[src/rtl/my_rr_arbiter_if.sv]
// my_rr_arbiter_if: request lanes, grant/ack and muxed output stream of the round-robin arbiter
interface my_rr_arbiter_if #(
  parameter int DATA_WIDTH = 64,
  parameter int CTRL_WIDTH = 4
);
  logic [CTRL_WIDTH-1:0] req, req_last, grant, ack;
  logic [DATA_WIDTH*CTRL_WIDTH-1:0] req_data;
  logic [DATA_WIDTH-1:0] out_data;
  logic out_valid, out_ready, out_last, busy;
  modport slave (
    input req, req_last, req_data, out_ready,
    output grant, ack, out_valid, out_data, out_last, busy
  );
  modport master (
    output req, req_last, req_data, out_ready,
    input grant, ack, out_valid, out_data, out_last, busy
  );
endinterface

[src/rtl/my_rr_arbiter.sv]
// my_rr_arbiter: burst-locked round-robin arbiter with registered one-hot grant and muxed output
module my_rr_arbiter #(
  parameter int DATA_WIDTH = 64,
  parameter int CTRL_WIDTH = 4
) (
  input logic clk,
  input logic rst_n,
  my_rr_arbiter_if.slave bus
);
  localparam int PW = $clog2(CTRL_WIDTH);
  typedef enum logic {IDLE, BUSY} state_t;
  state_t state, state_nxt;
  logic [CTRL_WIDTH-1:0] grant, grant_nxt, pick;
  logic [PW-1:0] ptr, ptr_nxt, g;
  logic [DATA_WIDTH-1:0] data;
  logic xfer_last;
  // scan from lowest priority to highest so the nearest request at/after ptr wins
  always_comb begin
    pick = '0;
    for (int i = CTRL_WIDTH - 1; i >= 0; i--)
      if (bus.req[(int'(ptr) + i) % CTRL_WIDTH]) pick = CTRL_WIDTH'(1) << ((int'(ptr) + i) % CTRL_WIDTH);
  end
  always_comb begin
    g = '0;
    data = '0;
    for (int i = 0; i < CTRL_WIDTH; i++) begin
      if (grant[i]) g = PW'(i);
      data = data | (bus.req_data[i*DATA_WIDTH +: DATA_WIDTH] & {DATA_WIDTH{grant[i]}});
    end
  end
  assign bus.busy = state == BUSY;
  assign bus.grant = grant;
  assign bus.out_valid = bus.busy & |(bus.req & grant);
  assign bus.out_last = bus.busy & |(bus.req_last & grant);
  assign bus.out_data = data;
  assign bus.ack = (bus.out_valid & bus.out_ready) ? grant : '0;
  assign xfer_last = bus.out_valid & bus.out_ready & bus.out_last;
  always_comb begin
    state_nxt = state;
    grant_nxt = grant;
    ptr_nxt = ptr;
    if (state == IDLE && |bus.req) begin
      state_nxt = BUSY;
      grant_nxt = pick;
    end else if (state == BUSY && xfer_last) begin
      state_nxt = IDLE;
      grant_nxt = '0;
      ptr_nxt = (int'(g) == CTRL_WIDTH - 1) ? '0 : g + 1'b1;
    end
  end
  always_ff @(posedge clk or negedge rst_n)
    if (!rst_n) begin
      state <= IDLE;
      grant <= '0;
      ptr <= '0;
    end else begin
      state <= state_nxt;
      grant <= grant_nxt;
      ptr <= ptr_nxt;
    end
endmodule
[src/flat_wrapper.sv]
// flat-port wrapper written by rule: the top's interface ports become plain ports
module my_rr_arbiter_flat 
#(
  parameter int DATA_WIDTH = 64,
  parameter int CTRL_WIDTH = 4
)
  (clk, rst_n, bus_req, bus_req_last, bus_req_data, bus_out_ready, bus_grant, bus_ack, bus_out_valid, bus_out_data, bus_out_last, bus_busy);
  my_rr_arbiter_if #(.DATA_WIDTH(DATA_WIDTH), .CTRL_WIDTH(CTRL_WIDTH)) bus_i ();
  input logic clk;
  input logic rst_n;
  input wire logic [$bits(bus_i.req)-1:0] bus_req;
  input wire logic [$bits(bus_i.req_last)-1:0] bus_req_last;
  input wire logic [$bits(bus_i.req_data)-1:0] bus_req_data;
  input wire logic [$bits(bus_i.out_ready)-1:0] bus_out_ready;
  output wire logic [$bits(bus_i.grant)-1:0] bus_grant;
  output wire logic [$bits(bus_i.ack)-1:0] bus_ack;
  output wire logic [$bits(bus_i.out_valid)-1:0] bus_out_valid;
  output wire logic [$bits(bus_i.out_data)-1:0] bus_out_data;
  output wire logic [$bits(bus_i.out_last)-1:0] bus_out_last;
  output wire logic [$bits(bus_i.busy)-1:0] bus_busy;
  assign bus_i.req = bus_req;
  assign bus_i.req_last = bus_req_last;
  assign bus_i.req_data = bus_req_data;
  assign bus_i.out_ready = bus_out_ready;
  assign bus_grant = bus_i.grant;
  assign bus_ack = bus_i.ack;
  assign bus_out_valid = bus_i.out_valid;
  assign bus_out_data = bus_i.out_data;
  assign bus_out_last = bus_i.out_last;
  assign bus_busy = bus_i.busy;
  my_rr_arbiter #(.DATA_WIDTH(DATA_WIDTH), .CTRL_WIDTH(CTRL_WIDTH)) u_core (.clk(clk), .rst_n(rst_n), .bus(bus_i));
endmodule
[config.mk]
export PLATFORM = asap7
export DESIGN_NAME = my_rr_arbiter_flat
export DESIGN_NICKNAME = d
export VERILOG_FILES = /design/src/rtl/my_rr_arbiter_if.sv /design/src/rtl/my_rr_arbiter.sv /design/src/flat_wrapper.sv
export SDC_FILE = /design/constraint.sdc
export NUM_CORES = 1
export LEC_CHECK = 0
export BUFFER_PORTS_ARGS = -buffer_cell BUFx2_ASAP7_75t_R
export CAP_MARGIN = 5
export CORE_UTILIZATION = 30
export CORNER = TC
export DETAILED_ROUTE_END_ITERATION = 6
export PLACE_DENSITY_LB_ADDON = 0.3
export SETUP_SLACK_MARGIN = 5.0
export SYNTH_ARGS = -nofsm -noshare
export SYNTH_HDL_FRONTEND = slang
export SYNTH_SLANG_ARGS = --single-unit
[constraint.sdc]
# times in ps, capacitances in fF
create_clock -name clk -period 390 [get_ports clk]
set_input_delay 19.5 -clock clk [delete_from_list [all_inputs] [get_ports clk]]
set_output_delay 19.5 -clock clk [all_outputs]
set_load 1 [all_outputs]
==> results.yml, run 1 <==
clocking:
  maximum_count_of_clock_buffers_along_a_single_path: 2
  numCtsBuffers: 3
  postCtsSetupBuffers: 0
  clk_latency_ps: 38
  tritoncts: "done"
  clock_transition_at_path_regs_ps: 16
  clock_sink_count: 7
  h_tree_levels: 1
  cts_root_buf: "BUFx2_ASAP7_75t_R"
setup_path:
  critical_path.slowest_cell: "DFFASRHQNx1_ASAP7_75t_R"
  worst_ep_arrival_ps: 315
  timing.critical_path.to_type: "output port"
  number_of_stages_on_the_worst_setup_path: 5
  crit_family: "buffers and inverters"
  crit_chain: "INVx3 -> BUFx3 -> AO22x1 -> AO221x1 -> BUFx2"
  critical_path_required_ps: 371
  setup.worst_path.class: "reg -> out"
  critical-path-max-stage-delay_ps: 72
  critPathLaunchType: "flop"
  r2r_cell_count: 5
  peak_fanout_along_the_critical_path: 57
  path_buf_inv: 3
  r2r_setup_slack_ps: 117
synth:
  synth.distinct_cells: 29
  synthesis.yosys.warnings: 1
  post_synth_instance_area_um2: 28.3
  synth_area_per_cell_um2: 0.129
  asyncSetResetFlopFracSynth: 1.00
  syn_inst: 219
  yosys-top-cells-count: "AO221x1_ASAP7_75t_R (65), AO22x1_ASAP7_75t_R (64), BUFx2_ASAP7_75t_R (21)"
  ys_seq_area_frac: 0.0937
  synth.top_cells.by_area: "AO221x1_ASAP7_75t_R (33%), AO22x1_ASAP7_75t_R (30%), DFFASRHQNx1_ASAP7_75t_R (9.4%)"
  yosysTopAreaCell: "AO221x1_ASAP7_75t_R"
  post-synth-top-area-fraction: 0.335
  yosys_register_bits: 7
  synth.most_common_cell: "AO221x1_ASAP7_75t_R"
  synth_flop_cell: "DFFASRHQNx1_ASAP7_75t_R"
pwr:
  total_power_uw: 495
  static-leakage-power_uw: 0.0407
  power.density_nw_per_um2: 9250
  vdd_ir_drop_max_v: 0.00290
grt:
  first_pass_grt_wire_length_mm: 2.42
  globalRouteOverflowTotal: 0
  maximum_number_of_pins_on_one_net_before_global_route_repair: 58
  track_usage: 0.141
  first_global_vias: 4385
sta:
  worstMarginPinSlew_ps: 132
  unrepaired_setup_endpoints_after_global_routing: "no"
  hold_viol_final: 0
  report.final.slew_viol_count: 0
  slew_headroom: 0.589
  period_minus_slack_ps: 334
  final.setup.tns_ps: 0
  clock.fmax_mhz: 2990
  finalClockSkew_ps: 2.72
  final_setup_violation_count: 0
  hold-worst-slack_ps: 8.54
  timing.final.crit_share: 0.857
floorplan:
  dieWidth_um: 11.7
  std_cell_rows: 35
  die-height_um: 11.7
  initial_core_util: 0.310
  die_area_um2: 137
  core_region_area_um2: 91.3
  design.portCount: 342
route:
  route.detailed.wl_per_inst_um: 2.83
  count_of_vias_placed_by_the_detailed_router: 4577
  drt-initial-drc-count: 210
  drcViolationCount: 0
  route.detailed.vias_per_inst: 7.47
  antenna_violating_nets_post_route: 0
  routed_wirelength_mm: 1.74
  router_iterations_before_antenna_repair: 4
run:
  max_cap_violations: 0
layout:
  syn_to_final_growth_pct: 88.6
  post_route_cells_drive_above_1_share: 0.674
  nets: 811
  n_antenna_cell: 0
place:
  gpl.final_weighted_congestion: 0.610
  port-buffer-count: 341
  place.detailed.hpwl_mm: 1.49
outcome:
  run_status: "finished, final reports clean"
worst_hold_path:
  hold_path.class: "in -> async"
sequential cells by signal, indices dropped and copies added, names as in the netlist:
register,count
u_core.bus.busy,1
u_core.bus.grant,4
u_core.ptr,2
worst paths after layout:
| path | from | endpoint |
|---|---|---|
| min | rst_n | u_core.bus.grant[0] |
| max reg2reg | u_core.bus.grant[1] | u_core.ptr[1] |
| min reg2reg | u_core.ptr[0] | u_core.ptr[0] |
| min in group clk | bus_req[3] | u_core.bus.grant[0] |
| max in group asynchronous | rst_n | u_core.bus.busy |
| max | u_core.bus.grant[2] | bus_out_data[62] |
tightest hold or removal path: stages:
cell	delay (ps)
BUFx2_ASAP7_75t_R	13
BUFx2_ASAP7_75t_R	17
BUFx2_ASAP7_75t_R	28
stage by stage:
step / std cells / util / setup slack [ps] / area (um^2)
finish: 613 / 0.585 / 55.7 / 53.4
global route: 613 / 0.585 / 44.0 / 53.4
global placement: 607 / 0.580 / 113 / 53.0
detailed placement: 607 / 0.580 / 110 / 53.0
CTS: 613 / 0.585 / 67.3 / 53.4
floorplan: 225 / - / 172 / 28.6
cells in the final DEF (no fill, tap or decap):
cell type,n
BUFx2_ASAP7_75t_R,347
AO221x1_ASAP7_75t_R,65
AO22x1_ASAP7_75t_R,64
DFFASRHQNx1_ASAP7_75t_R,7
TIEHIx1_ASAP7_75t_R,7
NAND2x1_ASAP7_75t_R,5
AO21x1_ASAP7_75t_R,5
NOR2x1_ASAP7_75t_R,5
AOI22x1_ASAP7_75t_R,4
AO32x1_ASAP7_75t_R,4
BUFx3_ASAP7_75t_R,4
AOI21x1_ASAP7_75t_R,3
OA21x2_ASAP7_75t_R,3
AND2x2_ASAP7_75t_R,3
INVx2_ASAP7_75t_R,2
INVx4_ASAP7_75t_R,2
INVx1_ASAP7_75t_R,2
OAI21x1_ASAP7_75t_R,2
INVx3_ASAP7_75t_R,1
OR2x2_ASAP7_75t_R,1
OR3x1_ASAP7_75t_R,1
OAI22x1_ASAP7_75t_R,1
OA211x2_ASAP7_75t_R,1
OA22x2_ASAP7_75t_R,1
AOI211x1_ASAP7_75t_R,1
AO21x2_ASAP7_75t_R,1
AND3x1_ASAP7_75t_R,1
area by class of cell:
| class | instances | area, um^2 |
|---|---|---|
| clock buffers | 4 | 0.292 |
| fillers | 532 | 37.9 |
| inverters | 7 | 0.452 |
| multi-input cells | 171 | 22.3 |
| flip-flops and latches | 7 | 2.65 |
| well taps | 70 | 2.04 |
| tie cells | 7 | 0.306 |
| repair buffers | 347 | 25.4 |
report_power, final:
part	leakage, uW	switching [uW]	internal [uW]
combinational	0.0392	192	239
sequential	0.00118	15.2	29.7
clock	0.000273	8.26	10.3
total	0.0406	215	279
logic make-up after synthesis:
logic type	share of synthesized area
AOI/OAI and AO/OA	0.739
buffers and inverters	0.116
and+or+nand+nor	0.0494
DFF	0.0937
other	0.00154
repair_timing:
action	CTS	global route
gates resized for setup	0	0
endpoints found under the hold margin	7	0
hold buffers	2	0
layer usage:
layer	track usage	routed length, um	vias up
M2	0.280	514	2171
M3	0.220	612	581
M4	0.113	373	202
M5	0.0998	234	0
M1	-	-	1623
M6	0	0	0
M7	0	0	-
No activity file was read; power rests on OpenSTA's default activity.
==> run 2, diff against run 1 <==
- CORE_AREA: not set -> 1 1 10.7 10.9
- CORE_UTILIZATION: 30 -> not set
- DIE_AREA: not set -> 0 0 11.7 11.9
==> run 2 against run 1 <==
Sequential share of layout area hardly changed. Count of clock-buffer cells in the layout stayed put. Die area is 1.4% higher. Via count is 0.98% lower. Clock power hardly changed. Non-clock buffer count is 1 higher. Hold slack worse by 1.0 ps. Total power is 0.25% lower. Fmax hardly changed. Sequential cell count stayed put. Cell count is 0.49% higher. Critical path type unchanged.
==> results.yml, run 2 (synthesized netlist as in run 1, its figures left out) <==
setup_path:
  r2r_cell_count: 5
  setup.worst_path.class: "reg -> out"
  worst_ep_arrival_ps: 315
  r2r_setup_slack_ps: 109
  critical_path_required_ps: 371
  peak_fanout_along_the_critical_path: 51
  rr_startpoint: "u_core.bus.grant[1]"
  timing.critical_path.to_type: "output port"
  critPathLaunchType: "flop"
  r2r-end: "u_core.ptr[1]"
layout:
  most-common-layout-cells: "BUFx2_ASAP7_75t_R (347), AO221x1_ASAP7_75t_R (65), AO22x1_ASAP7_75t_R (64), DFFASRHQNx1_ASAP7_75t_R (7), TIEHIx1_ASAP7_75t_R (7)"
  max_flop_register: "u_core.bus.grant"
  post_route_cells_drive_above_1_share: 0.675
  finish.cell_count_without_fillers: 616
  nets: 812
  layout_commonest_cell: "BUFx2_ASAP7_75t_R"
  syn_to_final_growth_pct: 89.1
  layout_fillers: 534
  n_antenna_cell: 0
  largest_register_ff_count: 4
route:
  m3RoutedLength_um: 600
  route.detailed.vias_per_inst: 7.36
  antenna_violating_nets_post_route: 0
  count_of_vias_placed_by_the_detailed_router: 4532
  route.detailed.wl_per_inst_um: 2.68
  routed-wl-m4_um: 361
  drt-initial-drc-count: 199
  drcViolationCount: 0
  routed_wirelength_mm: 1.65
  router_iterations_before_antenna_repair: 4
  wl_m2_um: 459
grt:
  first_global_vias: 4427
  maximum_number_of_pins_on_one_net_before_global_route_repair: 52
  first_pass_grt_wire_length_mm: 2.36
  track_usage: 0.134
  globalRouteOverflowTotal: 0
floorplan:
  die_area_um2: 139
  die-height_um: 11.9
  dieWidth_um: 11.7
  core_region_area_um2: 94.0
  std_cell_rows: 36
  design.portCount: 342
  initial_core_util: 0.302
sta:
  worstMarginPinSlew_ps: 123
  slew_headroom: 0.616
  report.final.slew_viol_count: 0
  period_minus_slack_ps: 335
  unrepaired_setup_endpoints_after_global_routing: "no"
  final.setup.tns_ps: 0
  hold_viol_final: 0
  finalClockSkew_ps: 2.22
  final_setup_violation_count: 0
  clock.fmax_mhz: 2990
  timing.final.crit_share: 0.858
worst_hold_path:
  hold_path.class: "in -> async"
pwr:
  static-leakage-power_uw: 0.0408
  power.density_nw_per_um2: 9210
  vdd_ir_drop_max_v: 0.00278
clocking:
  clk_latency_ps: 38
  h_tree_levels: 1
  clock_sink_count: 7
  clock_transition_at_path_regs_ps: 16
  cts_hold_buffers: 2
  postCtsSetupBuffers: 0
  cts_root_buf: "BUFx2_ASAP7_75t_R"
  tritoncts: "done"
  post_cts.resized_instances: 0
  maximum_count_of_clock_buffers_along_a_single_path: 2
  numCtsBuffers: 3
run:
  max_cap_violations: 0
place:
  port-buffer-count: 341
  place_inst: 610
  place.detailed.hpwl_mm: 1.42
  gpl.final_weighted_congestion: 0.572
outcome:
  run_status: "finished, final reports clean"
## run 2: cell count changes in the layout (fill, tap and decap cells not counted), sizes merged
cell,before,now
BUF,351,352
## run 2: cell type report
| type | count | area, um^2 | area share |
|---|---|---|---|
| Sequential cell | 7 | 2.65 | 0.0495 |
| Multi-Input combinational cell | 171 | 22.3 | 0.417 |
| Tap cell | 72 | 2.10 | 0.0392 |
| Timing Repair Buffer | 348 | 25.4 | 0.475 |
| Inverter | 7 | 0.452 | 0.00844 |
| Clock buffer | 4 | 0.292 | 0.00544 |
| Tie cell | 7 | 0.306 | 0.00571 |
## run 2: layer usage
layer / GRT usage / part of all wire
M5: 0.0865 / 0.14
M2: 0.262 / 0.28
M3: 0.216 / 0.36
M4: 0.109 / 0.22
M7: 0 / 0
M6: 0 / 0
## run 2: per-stage QoR
step                      hold WS, ps  total power (uW)   util  setup slack, ps  cell area, um^2
after floorplan                 -1.66               311      -              172             28.6
after global placement           18.3               474  0.566              108             53.1
after detailed placement         18.5               476  0.566              106             53.1
after CTS                        7.09               495  0.570             61.7             53.6
after global routing             6.42               517  0.570             43.9             53.6
final                            7.51               493  0.570             55.4             53.6
## run 2: power by group
part	total, uW	internal [uW]	switching, uW
Sequential	45.1	29.7	15.3
Combinational	430	240	190
Clock	18.5	10.3	8.18
Total	493	280	213
## run 2: worst max-delay path by stage
stage | cells past startpoint | slack, ps | endpoint | start
2_1_floorplan | 6 | 172 | u_core.ptr[0] | u_core.bus.grant[3]
3_3_place_gp | 5 | 108 | bus_out_data[55] | u_core.bus.grant[0]
3_5_place_dp | 5 | 106 | bus_out_data[34] | u_core.bus.grant[0]
4_1_cts | 5 | 62 | bus_out_data[62] | u_core.bus.grant[2]
5_1_grt | 5 | 44 | bus_out_data[62] | u_core.bus.grant[2]
6_report | 5 | 55 | bus_out_data[62] | u_core.bus.grant[2]
## run 2: critical path, cell delays in order (launching register included)
cell and delay (ps):
DFFASRHQNx1_ASAP7_75t_R 73, INVx3_ASAP7_75t_R 31, BUFx3_ASAP7_75t_R 55, AO22x1_ASAP7_75t_R 46, AO221x1_ASAP7_75t_R 31, BUFx2_ASAP7_75t_R 22
